<file path="src/rtl/iicmb_wb_sequencer.sv">
// Wishbone master sequencer for the IICMB I2C controller: brings the core up,
// then turns byte-stream read/write requests into IICMB register/command traffic.
module iicmb_wb_sequencer #(
   parameter int unsigned BUS_ID        = 0,
   parameter int unsigned WB_ADDR_WIDTH = 2,
   parameter int unsigned WB_DATA_WIDTH = 8
) (
   input  logic                     clk_i,
   input  logic                     rst_n_i,
   input  logic                     req_valid_i,
   output logic                     req_ready_o,
   input  logic                     req_rw_i,
   input  logic [6:0]               req_addr_i,
   input  logic [5:0]               req_len_i,
   input  logic                     wr_valid_i,
   output logic                     wr_ready_o,
   input  logic [7:0]               wr_data_i,
   output logic                     rd_valid_o,
   output logic [7:0]               rd_data_o,
   output logic                     done_o,
   output logic [1:0]               err_o,
   output logic                     cyc_o,
   output logic                     stb_o,
   output logic                     we_o,
   output logic [WB_ADDR_WIDTH-1:0] adr_o,
   output logic [WB_DATA_WIDTH-1:0] dat_o,
   input  logic [WB_DATA_WIDTH-1:0] dat_i,
   input  logic                     ack_i,
   input  logic                     irq_i
);

   localparam logic [WB_ADDR_WIDTH-1:0] ADR_CSR  = WB_ADDR_WIDTH'(0);
   localparam logic [WB_ADDR_WIDTH-1:0] ADR_DPR  = WB_ADDR_WIDTH'(1);
   localparam logic [WB_ADDR_WIDTH-1:0] ADR_CMDR = WB_ADDR_WIDTH'(2);

   localparam logic [7:0] CMD_WRITE    = 8'h01;
   localparam logic [7:0] CMD_READ_ACK = 8'h02;
   localparam logic [7:0] CMD_READ_NAK = 8'h03;
   localparam logic [7:0] CMD_START    = 8'h04;
   localparam logic [7:0] CMD_STOP     = 8'h05;
   localparam logic [7:0] CMD_SET_BUS  = 8'h06;

   localparam logic [1:0] ERR_OK   = 2'b00;
   localparam logic [1:0] ERR_NAK  = 2'b01;
   localparam logic [1:0] ERR_AL   = 2'b10;
   localparam logic [1:0] ERR_FAIL = 2'b11;

   typedef enum logic [3:0] {
      S_EN, S_SB_DPR, S_SB_CMD, S_IDLE, S_START, S_ADDR_DPR, S_ADDR_CMD,
      S_WR_WAIT, S_WR_DPR, S_WR_CMD, S_RD_CMD, S_RD_DPR, S_RD_OUT,
      S_STOP, S_DONE, S_ERR_HALT
   } state_e;

   // Command step: write CMDR, wait for irq, read CMDR back for status.
   typedef enum logic [1:0] {PH_WR, PH_IRQ, PH_RD} phase_e;

   state_e                     state_q, state_d;
   phase_e                     ph_q, ph_d;
   logic                       cyc_q, cyc_d;
   logic                       we_q, we_d;
   logic [WB_ADDR_WIDTH-1:0]   adr_q, adr_d;
   logic [WB_DATA_WIDTH-1:0]   dat_q, dat_d;
   logic                       rw_q, rw_d;
   logic [6:0]                 addr_q, addr_d;
   logic [5:0]                 cnt_q, cnt_d;
   logic [7:0]                 wbyte_q, wbyte_d;
   logic [7:0]                 rd_data_q, rd_data_d;
   logic [1:0]                 err_q, err_d;

   logic       acc_done, cmd_state, cmd_fin;
   logic       st_nak, st_al, st_err, fatal;
   logic [1:0] fatal_code;
   logic [5:0] cnt_dec;
   logic [7:0] cmd_code;

   assign acc_done   = cyc_q & ack_i;
   assign cmd_state  = state_q inside {S_SB_CMD, S_START, S_ADDR_CMD, S_WR_CMD, S_RD_CMD, S_STOP};
   assign cmd_fin    = cmd_state && (ph_q == PH_RD) && acc_done;
   assign st_nak     = dat_i[6];
   assign st_al      = dat_i[5];
   assign st_err     = dat_i[4];
   assign fatal      = st_al | st_err;
   assign fatal_code = st_err ? ERR_FAIL : ERR_AL;
   assign cnt_dec    = (cnt_q != 6'd0) ? cnt_q - 6'd1 : 6'd0;

   // NOTE: state registers use non-blocking assignments so every flop samples
   // pre-edge values regardless of process ordering.
   always_ff @(posedge clk_i or negedge rst_n_i) begin
      if (!rst_n_i) begin
         state_q   <= S_EN;
         ph_q      <= PH_WR;
         cyc_q     <= 1'b0;
         we_q      <= 1'b0;
         adr_q     <= '0;
         dat_q     <= '0;
         rw_q      <= 1'b0;
         addr_q    <= '0;
         cnt_q     <= '0;
         wbyte_q   <= '0;
         rd_data_q <= '0;
         err_q     <= ERR_OK;
      end else begin
         state_q   <= state_d;
         ph_q      <= ph_d;
         cyc_q     <= cyc_d;
         we_q      <= we_d;
         adr_q     <= adr_d;
         dat_q     <= dat_d;
         rw_q      <= rw_d;
         addr_q    <= addr_d;
         cnt_q     <= cnt_d;
         wbyte_q   <= wbyte_d;
         rd_data_q <= rd_data_d;
         err_q     <= err_d;
      end
   end

   // NOTE: every _d signal gets a default before the case so no latch is inferred.
   always_comb begin
      state_d   = state_q;
      ph_d      = ph_q;
      rw_d      = rw_q;
      addr_d    = addr_q;
      cnt_d     = cnt_q;
      wbyte_d   = wbyte_q;
      rd_data_d = rd_data_q;
      err_d     = err_q;

      if (cmd_state) begin
         if (ph_q == PH_WR && acc_done) ph_d = PH_IRQ;
         else if (ph_q == PH_IRQ && irq_i) ph_d = PH_RD;
      end

      case (state_q)
         S_EN:     if (acc_done) state_d = S_SB_DPR;
         S_SB_DPR: if (acc_done) state_d = S_SB_CMD;
         S_SB_CMD: if (cmd_fin) begin
            if (fatal) begin
               state_d = S_ERR_HALT;
               err_d   = ERR_FAIL;
            end else begin
               state_d = S_IDLE;
            end
         end
         S_IDLE: if (req_valid_i) begin
            rw_d   = req_rw_i;
            addr_d = req_addr_i;
            cnt_d  = req_len_i;
            if (req_len_i == 6'd0 || req_len_i > 6'd32) begin
               err_d   = ERR_FAIL;
               state_d = S_DONE;
            end else begin
               err_d   = ERR_OK;
               state_d = S_START;
            end
         end
         S_START: if (cmd_fin) begin
            if (fatal) begin
               err_d   = fatal_code;
               state_d = S_DONE;
            end else begin
               state_d = S_ADDR_DPR;
            end
         end
         S_ADDR_DPR: if (acc_done) state_d = S_ADDR_CMD;
         S_ADDR_CMD: if (cmd_fin) begin
            if (fatal) begin
               err_d   = fatal_code;
               state_d = S_DONE;
            end else if (st_nak) begin
               err_d   = ERR_NAK;
               state_d = S_STOP;
            end else begin
               state_d = rw_q ? S_RD_CMD : S_WR_WAIT;
            end
         end
         S_WR_WAIT: if (wr_valid_i) begin
            wbyte_d = wr_data_i;
            state_d = S_WR_DPR;
         end
         S_WR_DPR: if (acc_done) state_d = S_WR_CMD;
         S_WR_CMD: if (cmd_fin) begin
            if (fatal) begin
               err_d   = fatal_code;
               state_d = S_DONE;
            end else if (st_nak) begin
               err_d   = ERR_NAK;
               state_d = S_STOP;
            end else begin
               cnt_d   = cnt_dec;
               state_d = (cnt_q <= 6'd1) ? S_STOP : S_WR_WAIT;
            end
         end
         S_RD_CMD: if (cmd_fin) begin
            if (fatal) begin
               err_d   = fatal_code;
               state_d = S_DONE;
            end else begin
               state_d = S_RD_DPR;
            end
         end
         S_RD_DPR: if (acc_done) begin
            rd_data_d = dat_i[7:0];
            state_d   = S_RD_OUT;
         end
         S_RD_OUT: begin
            cnt_d   = cnt_dec;
            state_d = (cnt_q <= 6'd1) ? S_STOP : S_RD_CMD;
         end
         S_STOP: if (cmd_fin) begin
            if (fatal) err_d = fatal_code;
            state_d = S_DONE;
         end
         S_DONE:     state_d = S_IDLE;
         S_ERR_HALT: state_d = S_ERR_HALT;
         default:    state_d = S_EN;
      endcase

      if (state_d != state_q) ph_d = PH_WR;
   end

   // Bus requests are registered; a new access can only start once cyc has
   // dropped, which yields the mandatory idle cycle between accesses.
   always_comb begin
      cmd_code = 8'h00;
      case (state_q)
         S_SB_CMD:             cmd_code = CMD_SET_BUS;
         S_START:              cmd_code = CMD_START;
         S_ADDR_CMD, S_WR_CMD: cmd_code = CMD_WRITE;
         S_RD_CMD:             cmd_code = (cnt_q == 6'd1) ? CMD_READ_NAK : CMD_READ_ACK;
         S_STOP:               cmd_code = CMD_STOP;
         default:              cmd_code = 8'h00;
      endcase

      cyc_d = cyc_q;
      we_d  = we_q;
      adr_d = adr_q;
      dat_d = dat_q;

      if (acc_done) begin
         cyc_d = 1'b0;
         we_d  = 1'b0;
      end else if (!cyc_q) begin
         case (state_q)
            S_EN: begin
               cyc_d = 1'b1; we_d = 1'b1; adr_d = ADR_CSR; dat_d = WB_DATA_WIDTH'(8'hC0);
            end
            S_SB_DPR: begin
               cyc_d = 1'b1; we_d = 1'b1; adr_d = ADR_DPR; dat_d = WB_DATA_WIDTH'(BUS_ID);
            end
            S_ADDR_DPR: begin
               cyc_d = 1'b1; we_d = 1'b1; adr_d = ADR_DPR; dat_d = WB_DATA_WIDTH'({addr_q, rw_q});
            end
            S_WR_DPR: begin
               cyc_d = 1'b1; we_d = 1'b1; adr_d = ADR_DPR; dat_d = WB_DATA_WIDTH'(wbyte_q);
            end
            S_RD_DPR: begin
               cyc_d = 1'b1; we_d = 1'b0; adr_d = ADR_DPR; dat_d = '0;
            end
            default: if (cmd_state) begin
               // irq is only looked at after the CMDR write has been acknowledged.
               if (ph_q == PH_WR) begin
                  cyc_d = 1'b1; we_d = 1'b1; adr_d = ADR_CMDR; dat_d = WB_DATA_WIDTH'(cmd_code);
               end else if (ph_q == PH_IRQ && irq_i) begin
                  cyc_d = 1'b1; we_d = 1'b0; adr_d = ADR_CMDR; dat_d = '0;
               end
            end
         endcase
      end
   end

   assign cyc_o       = cyc_q;
   assign stb_o       = cyc_q;
   assign we_o        = we_q;
   assign adr_o       = adr_q;
   assign dat_o       = dat_q;
   assign req_ready_o = (state_q == S_IDLE);
   assign wr_ready_o  = (state_q == S_WR_WAIT);
   assign rd_valid_o  = (state_q == S_RD_OUT);
   assign rd_data_o   = rd_data_q;
   assign done_o      = (state_q == S_DONE);
   assign err_o       = err_q;

endmodule
</file>
<file path="config.mk">
export PLATFORM = asap7
export DESIGN_NAME = iicmb_wb_sequencer
export DESIGN_NICKNAME = d
export VERILOG_FILES = /design/src/rtl/iicmb_wb_sequencer.sv
export SDC_FILE = /design/constraint.sdc
export NUM_CORES = 1
export LEC_CHECK = 0
export BUFFER_PORTS_ARGS = -buffer_cell BUFx4_ASAP7_75t_R
export CORE_AREA = 1.5 1.5 14 10.5
export CORNER = TC
export CTS_CLUSTER_DIAMETER = 50
export DETAILED_ROUTE_END_ITERATION = 12
export DIE_AREA = 0 0 15.5 12
export GPL_TIMING_DRIVEN = 0
export PLACE_DENSITY_LB_ADDON = 0.15
export SLEW_MARGIN = 10
export SYNTH_ARGS = -nofsm -noshare
export SYNTH_HDL_FRONTEND = slang
export SYNTH_SLANG_ARGS = --single-unit
</file>
<file path="constraint.sdc">
# times in ps, capacitances in fF
create_clock -name clk_i -period 420 [get_ports clk_i]
set_input_delay 21 -clock clk_i [delete_from_list [all_inputs] [get_ports clk_i]]
set_output_delay 21 -clock clk_i [all_outputs]
set_load 0.5 [all_outputs]
</file>
==> After elaboration in Yosys (flattened, before gate mapping) <==
Cells that the tools add are included.
{ "word_totals": {"register_bits": 50, "output_inout_bits": 27, "word_cells": 151} }
{ "op_classes": {"n_addsub": 1, "n_lt_le_gt_ge": 2, "eq_ne": 30, "muxes": 67, "n_bitwise": 4, "n_reduce_logical": 35} }
{ "ops": {"columns": ["cell", "n"], "rows": [
  ["2-to-1 mux 4 bit", 22],
  ["case mux 4 bit (16 select lines)", 1],
  ["== test 4 bit, second input constant", 8],
  ["case mux 8 bit (4 select lines)", 1],
  ["2-to-1 mux 2 bit", 15],
  ["2-to-1 mux 6 bit", 5],
  ["2-to-1 mux 8 bit", 3],
  ["case mux 6 bit (3 select lines)", 1],
  ["nonzero test 6 bit", 3],
  ["== test 4 x 3 -> 1 bit, second input constant", 4],
  ["case mux 3 bit (5 select lines)", 1],
  ["2-to-1 mux 1 bit", 13],
  ["!= test 2 bit, second input constant", 6],
  ["nonzero test 4 bit", 3],
  ["nonzero test 5 bit", 2],
  ["nonzero test 3 bit", 3],
  ["== test 4 x 2 -> 1 bit, second input constant", 2],
  ["!= test 2 x 1 -> 1 bit, second input constant", 4],
  ["case mux 2 bit (4 select lines)", 1],
  ["AND reduction 2 bit", 4],
  ["AND reduction 4 bit", 2],
  ["AND reduction 8 bit", 1],
  ["OR reduction 4 bit", 2],
  ["== test 6 x 1 -> 1 bit, second input constant", 1],
  ["other kinds (25)", 31]
]} }

==> Depth between registers and ports, before layout <==
Gate-level depths: netlist (run 1).
{ "logic_depth": {"ltp_word": 9, "depth_mapped": 11, "mapped_depth_nobuf": 9} }

==> Worst setup path after synthesis (run 1) <==
OpenSTA, ideal clock, no wires.
{ "synth_timing": {"kind": "register to register", "start": "reg state_q[1]", "end": "reg ph_q[1]", "arrival_time_ps": 321.5, "slack_ps": 76.5, "stages_incl_launch_ff": 11, "period_less_slack_ps": 343.5, "path_cell_list": "DFFASRHQNx1 > INVx2 > AND3x2 > NAND2x2 > INVx3 > AO32x1 > OR3x1 > AO221x1 > BUFx3 > XNOR2x2 > AND5x2"} }
{ "synth_via": {"word_cells_on_any_way": 38, "classes_between": "16 x eq/ne; 15 x mux; 7 x reduce/logical"} }
{ "synth_rtl": {"columns": ["element", "line", "rtl"], "rows": [
  ["start: declaration", "57", "state_e state_q, state_d;"],
  ["start signal: assignment", "103", "state_q <= state_d;"],
  ["== test 4 x 2 -> 1 bit *", null, null],
  ["named net req_ready_o", "11", "output logic req_ready_o,"],
  ["case mux 4 bit (16 select lines) *", "134", "case (state_q)"],
  ["named net state_d[0]", "57", null],
  ["!= test 4 bit *", "219", "if (state_d != state_q) ph_d = PH_WR;"],
  ["nonzero test 3 bit (no source line) or nonzero test 2 bit (tied branches)", null, null],
  ["AND reduction 2 bit (no source line)", null, null],
  ["end signal: assignment", "104", "ph_q <= ph_d;"],
  ["end: declaration", "58", "phase_e ph_q, ph_d;"]
]} }
The timed path passes the listed nets; every way through them passes the cells marked *.
A chain may end at the register's enable or synchronous reset.

==> Worst setup path in the final report (run 1) <==
{ "layout_timing": {"start": "reg state_q[1]", "end": "reg ph_q[1]"} }
{ "layout_via": {"elab_chain_cells": 9, "word_cells_on_any_way": 38, "classes_between": "16 x eq/ne; 15 x mux; 7 x reduce/logical"} }
{ "layout_rtl": {"columns": ["element", "line", "rtl"], "rows": [
  ["== test 4 x 2 -> 1 bit, or another cell as far along", "77, 134", null],
  ["nonzero test 6 bit", "77", "assign cmd_state = state_q inside {S_SB_CMD, S_START, S_ADDR_CMD, S_WR_CMD, S_RD_CMD, S_STOP};"],
  ["logical AND 1 bit (2 in a row)", "78", "assign cmd_fin = cmd_state && (ph_q == PH_RD) && acc_done;"],
  ["2-to-1 mux 4 bit, or another cell as far along", "210", "S_STOP: if (cmd_fin) begin"],
  ["case mux 4 bit (16 select lines) *", "134", null],
  ["named net state_d[0]", "57", null],
  ["!= test 4 bit *", "219", null],
  ["nonzero test 3 bit (no source line) or nonzero test 2 bit (tied branches)", null, null],
  ["AND reduction 2 bit (no source line)", null, null]
]} }
Marked as above.

==> results of run 1 <==
power groups by stage:
stage,clock network (uW),registers (uW),logic [uW]
global placement,0,112,25.7
CTS,84.7,108,30.7
detailed placement,0,112,25.9
finish,83.5,108,30.8
floorplan,0,112,10.1
global route,88.6,108,32.7
routing by layer:
metal	routed length [um]	vias to the layer above	global-route usage
M1	-	1515	-
M2	475	2191	0.1943
M3	512	305	0.1313
M4	149	53	0.02686
M5	42	2	0.01798
M6	0	0	0
M7	0	-	0
logic make-up (layout without fill, tap and decap cells):
group / count (synthesis) / in the layout
compound gates: 123 / 123
simple gates: 116 / 116
flops: 50 / 50
other cells: 1 / 50
xor+xnor: 3 / 3
buf+inv: 68 / 170
sequential cells by signal (all words and copies together) (netlist names):
| name | cells |
|---|---|
| dat_o | 8 |
| rd_data_o | 8 |
| wbyte_q | 8 |
| addr_q | 7 |
| cnt_q | 6 |
| state_q | 4 |
| adr_o | 2 |
| err_o | 2 |
| ph_q | 2 |
| cyc_o | 1 |
| rw_q | 1 |
| we_o | 1 |
cell type report:
cell class,instances,area [um^2],area share
well taps,64,1.866,0.03028
plain buffers,24,1.968,0.03194
tie cells,50,2.187,0.03549
repair buffers,94,8.661,0.1405
clock inverters,2,0.1895,0.003075
clock buffers,6,0.7144,0.01159
inverters,44,2.027,0.03288
flip-flops and latches,50,18.95,0.3075
multi-input cells,242,25.06,0.4067
worst max-delay path by stage:
stage / startpoint / endpoint / slack, ps
6_report: state_q[1]$_DFF_PN0_ / ph_q[1]$_DFFE_PN0P_ / 39
5_1_grt: state_q[1]$_DFF_PN0_ / ph_q[1]$_DFFE_PN0P_ / 33
4_1_cts: state_q[1]$_DFF_PN0_ / ph_q[1]$_DFFE_PN0P_ / 44
3_5_place_dp: state_q[3]$_DFF_PN0_ / dat_o[5]$_DFFE_PN0P_ / 45
3_3_place_gp: state_q[1]$_DFF_PN0_ / ph_q[1]$_DFFE_PN0P_ / 45
2_1_floorplan: state_q[1]$_DFF_PN0_ / ph_q[1]$_DFFE_PN0P_ / 77
through the flow:
step / setup slack [ps] / instance area [um^2]
4_1_cts: 44.41 / 61.56
3_5_place_dp: 44.84 / 58.39
3_3_place_gp: 45.49 / 58.39
6_report: 38.67 / 61.63
5_1_grt: 33.37 / 61.63
2_1_floorplan: 76.52 / 50.20
timing repair:
item                                   in CTS  in global routing
hold buffers                               31                  1
resized for setup                           0                  0
endpoints found under the hold margin      77                  1
cells in the final DEF, fill, tap and decap left out, types with 12 or more instances in the layout:
master       instances
AOI21x1             13
INVx1               38
OA21x2              40
NOR2x1              15
BUFx4               67
OA211x2             15
AND2x2              12
AO21x1              18
NAND2x1             36
AND3x1              12
DFFASRHQNx1         50
BUFx2               47
AO32x1              12
TIEHIx1             50
critical path, delay by kind of cell (launching register included):
| family | cells | cell delay [ps] |
|---|---|---|
| AND/OR/NAND/NOR | 4 | 121 |
| buffers and inverters | 3 | 60 |
| AO/OA/AOI/OAI | 2 | 69 |
| flip-flops | 1 | 81 |
| XOR/XNOR | 1 | 30 |
==> run metrics, run 1 <==
worst vdd ir 0.001967 V; Worst-Margin Slew 125.2 ps; share of the synthesized area in the top cell type 0.3944; total gr overflow 0; FF+latch count, synth 50; Setup CP Type register to register; Initial Util 0.4459; site row count 32; Tcrit/Tclk final 0.9079; GRT Util Overall 0.07544; status finished clean; Pint 158.6 uW; Clk pwr share 0.375; post-synthesis simple-gate area fraction 0.2257; Primary FF master, synth DFFASRHQNx1; Leak 0.05928 uW; clk slew on worst S/H paths 31 ps; hold slack 1.796 ps; CP peak stage delay 81 ps; XOR/XNOR Fraction of Synth Area 0.01032; first-pass GRT wire length 1864 um; root buffer cell BUFx4; Layout Cells excl Fill 576; die area 186.0 um^2; clk_skew 5.100 ps; final hold vios 0; vias after detailed routing 4,066; FF-to-FF Start state_q[1]$_DFF_PN0_; fin util 0.5718; Final setup violation count 0; fillers 563; Port Buffers 62; post-DR wirelength/cell 2.049 um; Max Freq 2622 MHz; Required @ worst endpoint 463 ps; RSZ-0062 raised after global routing no; Arrival @ worst endpoint 424 ps; cells after synthesis 361; Crit. End Element register; asr flop ratio synth 1.000; Synth area leaders DFFASRHQNx1 39%, OA21x2 8.5%, NAND2x1 6.6%; pin count of the biggest net entering global routing 28; hold path start req_addr_i[4]; reg2reg setup slack 39 ps; critical-path cell list INVx2 > AND3x2 > NAND2x2 > INVx3 > AO32x1 > OR3x1 > AO221x1 > BUFx3 > XNOR2x2 > AND5x2; dpl cells 536; register share of total power 0.487; DRT iter0 DRCs 129; complex-gate fraction of the synthesized area 0.2855; Pwr Density 3614 nW/um^2; fraction of layout instances using a drive strength above 1 0.4258; vias in the first global route 3,713; DRC 0; setup TNS 0 ps; Placer Congestion 0.6038; cells on worst reg2reg path 10; clk sinks 50; top-count cell post-synth DFFASRHQNx1; adder-cell share of the synthesized area 0; total wire length 1180 um; Die Height 12 um; Avg Inst Size Synth 0.1331 um^2; Comb pwr share 0.139; Hold EP addr_q[4]$_DFFE_PN0P_; most area-hungry cell type in the Yosys netlist DFFASRHQNx1; CP max FO 7; Layout area overhead 28.25%; Total Power 222.7 uW; Die W 15.50 um; Pre-Repair DR Iteration Count 4; largest family of logic cells by synthesized area compound AO/OA/AOI/OAI gates; max-cap violation count 0; relative slew slack 0.6086; H-tree levels 2; CTS Buf Count 5; Tmin final 381.3 ps; antenna-violating nets left 0; register area share after synthesis 0.3944; Hold Path Cell Cnt 3; Inserted Diodes 0; hold crit path type primary input to register; hpwl dp 887.9 um; switch share 0.2878; Reg-to-Reg End ph_q[1]$_DFFE_PN0P_; fin nets 547; Commonest cells post-synth 50 x DFFASRHQNx1, 40 x OA21x2, 38 x INVx1; Clock Latency Late Sink 61 ps; total setup buffers inserted after CTS 0; Clock Tree Buf Depth 2; crit path max-delay cell type DFFASRHQNx1; DR vias/cell 7.059; CORE AREA 107.8 um^2; Ports 63; Max Slew Vio Count 0; Cell variety after synth 38; CP startpoint kind register; Sw Pwr 64.10 uW; CTS tree done; synthesized area 48.06 um^2; Yosys warnings 1
Power figures use the tool's default switching activity.
==> inputs of run 2 (changes only) <==
BUFFER_PORTS_ARGS = default   (was -buffer_cell BUFx4_ASAP7_75t_R)
CORE_AREA = 1 1 13.5 10   (was 1.5 1.5 14 10.5)
DIE_AREA = 0 0 14.5 11   (was 0 0 15.5 12)
DONT_BUFFER_PORTS = 1   (was default)
==> run 2 against run 1 <==
Against the previous run:
- register-to-register slack got worse by 5 ps
- clock power shrank 0.7%
- die area decreased by 14%
- clock skew down 1.1 ps
- final cell count shrank 0.52%
- worst hold slack lost 3.2 ps
- non-clock buffer count down 5
- maximum frequency down 1.3%
- the flow now finishes with violations (hold timing)
- critical path depth unchanged
==> run metrics, run 2 (same netlist as run 1, synthesis figures left out) <==
first-pass GRT wire length 1874 um (was 1864 um); Tmin final 386.2 ps (was 381.3 ps); PnR worst setup slack 33.82 ps (was 38.67 ps); most frequent CP cell BUFx2; Ports 63 (unchanged); total gr overflow 0 (unchanged); Clock Latency Late Sink 60 ps (was 61 ps); total setup buffers inserted after CTS 0 (unchanged); fin nets 542 (was 547); Inserted Diodes 0 (unchanged); final hold vios 2 (was 0); post-DR wirelength/cell 2.084 um (was 2.049 um); GRT Util Overall 0.09111 (was 0.07544); clk_skew 4.006 ps (was 5.100 ps); cts repair resizes 0 (unchanged); Worst-Margin Slew 232.4 ps (was 125.2 ps); DRC 0 (unchanged); clk slew on worst S/H paths 29 ps (was 31 ps); Arrival @ worst endpoint 431 ps (was 424 ps); Die Height 11 um (was 12 um); CP startpoint kind register (unchanged); RSZ-0062 raised after global routing no (unchanged); CTS tree done (unchanged); max-cap violation count 0 (unchanged); CP peak stage delay 83 ps (was 81 ps); Crit. End Element register (unchanged); Leak 0.05422 uW (was 0.05928 uW); setup TNS 0 ps (unchanged); hold slack -1.360 ps (was 1.796 ps); Clock Tree Buf Depth 2 (unchanged); DRT iter0 DRCs 159 (was 129); CTS Buf Count 5 (unchanged); Max Freq 2589 MHz (was 2622 MHz); Port Buffers 0 (was 62); total wire length 1194 um (was 1180 um); failing checks hold timing; hpwl dp 842.6 um (was 887.9 um); Final setup violation count 0 (unchanged); critical-path cell list BUFx3 > BUFx3 > NOR2x1 > AND3x1 > BUFx2 > NAND2x1 > BUFx2 > OA21x2 > BUFx2 > BUFx2 (was INVx2 > AND3x2 > NAND2x2 > INVx3 > AO32x1 > OR3x1 > AO221x1 > BUFx3 > XNOR2x2 > AND5x2); vias in the first global route 3,713 (unchanged); Setup Slack @ Placement 42.47 ps (was 44.84 ps); hold crit path type primary input to async pin (was primary input to register); Die W 14.50 um (was 15.50 um); root buffer cell BUFx4 (unchanged); Placer Congestion 0.6272 (was 0.6038); site row count 33 (was 32); CP bufs+invs 6 (was 3); crit path max-delay cell type DFFASRHQNx1 (unchanged); Top delay family on crit path buffers and inverters (was simple AND/OR/NAND/NOR gates); Max Slew Vio Count 0 (unchanged); relative slew slack 0.2738 (was 0.6086); CORE AREA 111.1 um^2 (was 107.8 um^2); Layout area overhead 23.85% (was 28.25%); pin count of the biggest net entering global routing 51 (was 28); DR vias/cell 7.161 (was 7.059); Pre-Repair DR Iteration Count 6 (was 4); CP max FO 10 (was 7); Pwr Density 3664 nW/um^2 (was 3614 nW/um^2); die area 159.5 um^2 (was 186.0 um^2); vias after detailed routing 4,103 (was 4,066); leading cell type in the layout, fill and taps excluded BUFx2 (was BUFx4); Setup CP Type register to register (unchanged); fraction of layout instances using a drive strength above 1 0.4201 (was 0.4258); Tcrit/Tclk final 0.9195 (was 0.9079); CTS Hold Buffers Added 89 (was 31); clk sinks 50 (unchanged); status complete, but fails checks (was finished clean); H-tree levels 2 (unchanged); worst vdd ir 0.001540 V (was 0.001967 V); antenna-violating nets left 0 (unchanged); Required @ worst endpoint 464 ps (was 463 ps); Initial Util 0.4324 (was 0.4459); most frequent cells in the layout 104 x BUFx2, 50 x DFFASRHQNx1, 50 x TIEHIx1 (was 67 x BUFx4, 50 x DFFASRHQNx1, 50 x TIEHIx1)
## run 2: per-stage QoR
step / total power [uW] / cell area (um^2) / util / hold slack, ps / std cells
global placement: 122.6 / 52.12 / 0.4690 / 1.028 / 476
floorplan: 121.9 / 50.20 / - / -0.1627 / 410
detailed placement: 122.7 / 52.12 / 0.4690 / 0.7724 / 476
CTS: 220.1 / 59.52 / 0.5355 / 0.4694 / 573
global route: 225.7 / 59.52 / 0.5355 / 0.1482 / 573
finish: 218.1 / 59.52 / 0.5355 / -1.360 / 573
## run 2: area by class of cell
type	count	area, um^2
Buffer	24	1.968
Clock buffer	6	0.7144
Clock inverter	2	0.1895
Fill cell	627	51.63
Inverter	44	2.027
Multi-Input combinational cell	242	25.06
Sequential cell	50	18.95
Tap cell	66	1.925
Tie cell	50	2.187
Timing Repair Buffer	89	6.488
## run 2: where the power goes
group / switching, uW / leakage, uW / internal (uW)
Clock: 48.5 / 0.00113 / 34.4
Combinational: 12.9 / 0.0440 / 13.8
Sequential: 1.53 / 0.00909 / 107
## run 2: worst paths after layout
check	startpoint	endpoint	slack (ps)	cells after the start
max	state_q[0]$_DFF_PN0_	wbyte_q[7]$_DFFE_PN0P_	34	10
min	rst_n_i	rd_data_o[7]$_DFFE_PN0P_	-1	1
max reg2reg	state_q[0]$_DFF_PN0_	wbyte_q[7]$_DFFE_PN0P_	34	10
min reg2reg	dat_o[5]$_DFFE_PN0P_	dat_o[5]$_DFFE_PN0P_	56	1
max in group asynchronous	rst_n_i	wbyte_q[1]$_DFFE_PN0P_	370	1
min in group clk_i	ack_i	ph_q[0]$_DFFE_PN0P_	2	3
## run 2: metal layers
metal  part of all wire  up-vias  GRT usage  wire length, um
M4                 0.12       51    0.03124              149
M2                 0.40     2209     0.2253              479
M6                    0        0          0                0
M5                0.038        0    0.02331               45
M3                 0.44      337     0.1676              520
M1                    -     1506          -                -
M7                    0        -          0                0
==> inputs of run 3 (changes only) <==
HOLD_SLACK_MARGIN = 8.0   (was default)
MAX_ROUTING_LAYER = M5   (was default)
SKIP_LAST_GASP = 1   (was default)
==> run 3 against run 2 <==
Against the previous run:
- the flow now finishes without violations
- wire length increased by 0.25%
- register-to-register slack about the same
- worst hold slack improved by 11 ps
- maximum frequency decreased by 0.37%
- critical path depth unchanged
- setup slack got worse by 1.4 ps
- design area increased by 0.73%
- sequential cell count unchanged
- sequential power about the same
- combinational power increased by 2%
- critical path type unchanged
- critical endpoint unchanged
==> run metrics, run 3 (same netlist as run 1, synthesis figures left out) <==
Worst-Margin Slew 228.2 ps (was 232.4 ps); most frequent cells in the layout 110 x BUFx2, 50 x DFFASRHQNx1, 50 x TIEHIx1 (was 104 x BUFx2, 50 x DFFASRHQNx1, 50 x TIEHIx1); vias after detailed routing 4,054 (was 4,103); Die Height 11 um (unchanged); DR vias/cell 7.002 (was 7.161); DRT iter0 DRCs 170 (was 159); status finished clean (was complete, but fails checks); Clock Latency Late Sink 60 ps (about the same); Leak 0.05483 uW (was 0.05422 uW); clk slew on worst S/H paths 30 ps (was 29 ps); leading cell type in the layout, fill and taps excluded BUFx2 (unchanged); die area 159.5 um^2 (unchanged); Ports 63 (unchanged); Placer Congestion 0.6975 (was 0.6272); Layout area overhead 24.76% (was 23.85%); fillers 628 (was 627); total setup buffers inserted after CTS 0 (unchanged); CP max FO 10 (unchanged); GRT Util Overall 0.1189 (was 0.09111); Required @ worst endpoint 464 ps (about the same); Tcrit/Tclk final 0.9229 (was 0.9195); CTS Hold Buffers Added 95 (was 89); fin nets 548 (was 542); cells on worst reg2reg path 10 (unchanged); vias in the first global route 3,700 (was 3,713); total gr overflow 0 (unchanged); worst vdd ir 0.001551 V (was 0.001540 V); DRC 0 (unchanged); hpwl dp 842.6 um (unchanged); Crit. End Element register (unchanged); cts repair resizes 0 (unchanged); post-DR wirelength/cell 2.067 um (was 2.084 um); setup TNS 0 ps (unchanged); Tmin final 387.6 ps (was 386.2 ps); final hold vios 0 (was 2); hold slack 10.07 ps (was -1.360 ps); Die W 14.50 um (unchanged); Pre-Repair DR Iteration Count 4 (was 6); clk sinks 50 (unchanged); hold crit path type primary input to register (was primary input to async pin); Final setup violation count 0 (unchanged); clk_skew 4.578 ps (was 4.006 ps); first-pass GRT wire length 1887 um (was 1874 um); CTS Buf Count 5 (unchanged); Inserted Diodes 0 (unchanged); relative slew slack 0.2870 (was 0.2738); total wire length 1197 um (was 1194 um); Clock Tree Buf Depth 2 (unchanged); Pwr Density 3645 nW/um^2 (was 3664 nW/um^2); CP startpoint kind register (unchanged); Port Buffers 0 (unchanged); CORE AREA 111.1 um^2 (unchanged); max-cap violation count 0 (unchanged); Hold Path Cell Cnt 4; Post-DP Area 52.12 um^2 (unchanged); Max Slew Vio Count 0 (unchanged); root buffer cell BUFx4 (unchanged); fraction of layout instances using a drive strength above 1 0.4269 (was 0.4201); Setup CP Type register to register (unchanged); RSZ-0062 raised after global routing no (unchanged); Arrival @ worst endpoint 432 ps (was 431 ps); final instance area 59.95 um^2 (was 59.52 um^2); H-tree levels 2 (unchanged); site row count 33 (unchanged); Max Freq 2580 MHz (was 2589 MHz); pin count of the biggest net entering global routing 51 (unchanged); Initial Util 0.4324 (unchanged); CTS tree done (unchanged); antenna-violating nets left 0 (unchanged)
-- run 3: cell types whose count changed in the layout (fill, tap and decap cells not counted) --
cell and change:
BUFx2 +6
-- run 3: path summary, 6_finish.rpt --
check | startpoint | to | slack [ps]
hold / removal | irq_i | adr_o[1]$_DFFE_PN0P_ | 10
hold reg to reg | dat_o[5]$_DFFE_PN0P_ | dat_o[5]$_DFFE_PN0P_ | 56
min in group asynchronous | rst_n_i | rd_data_o[7]$_DFFE_PN0P_ | 15
max in group asynchronous | rst_n_i | wbyte_q[1]$_DFFE_PN0P_ | 356
setup reg to reg | state_q[0]$_DFF_PN0_ | wbyte_q[7]$_DFFE_PN0P_ | 32
setup / recovery | state_q[0]$_DFF_PN0_ | wbyte_q[7]$_DFFE_PN0P_ | 32
-- run 3: per-stage QoR --
| stage | total power [uW] | utilization | cells | setup WS (ps) |
|---|---|---|---|---|
| 6_report | 218.5 | 0.5394 | 579 | 32.39 |
| 5_1_grt | 226.4 | 0.5394 | 579 | 25.91 |
| 4_1_cts | 220.7 | 0.5394 | 579 | 41.25 |
| 3_5_place_dp | 122.7 | 0.4690 | 476 | 42.40 |
| 3_3_place_gp | 122.6 | 0.4690 | 476 | 39.79 |
| 2_1_floorplan | 121.9 | - | 410 | 76.52 |
-- run 3: cell type report --
type                            instances  area, um^2  area share
Sequential cell                        50       18.95      0.3161
Clock inverter                          2      0.1895    0.003161
Buffer                                 24       1.968     0.03283
Tap cell                               66       1.925     0.03210
Multi-Input combinational cell        242       25.06      0.4180
Clock buffer                            6      0.7144     0.01192
Inverter                               44       2.027     0.03380
Timing Repair Buffer                   95       6.926      0.1155
Tie cell                               50       2.187     0.03648
-- run 3: worst max-delay path: stages, from the launching register on --
cell         delay (ps)
DFFASRHQNx1          83
BUFx3                39
BUFx3                35
NOR2x1               25
AND3x1               23
BUFx2                23
NAND2x1              32
BUFx2                45
OA21x2               29
BUFx2                17
BUFx2                16
-- run 3: routing by layer --
layer / vias up / wire (um) / track usage / share of wire
M7: - / 0 / - / 0
M4: 55 / 145 / 0.03174 / 0.12
M5: 0 / 47 / 0.02488 / 0.039
M3: 316 / 521 / 0.1662 / 0.44
M1: 1518 / - / - / -
M2: 2165 / 483 / 0.2258 / 0.40
M6: 0 / 0 / - / 0
-- run 3: power breakdown --
group	leakage [uW]	switching [uW]	internal, uW	total (uW)
Combinational	0.0446	13.0	14.1	27.2
Sequential	0.00909	1.52	107	109
Clock	0.00113	48.4	34.4	82.8
Total	0.0548	63.0	155	219
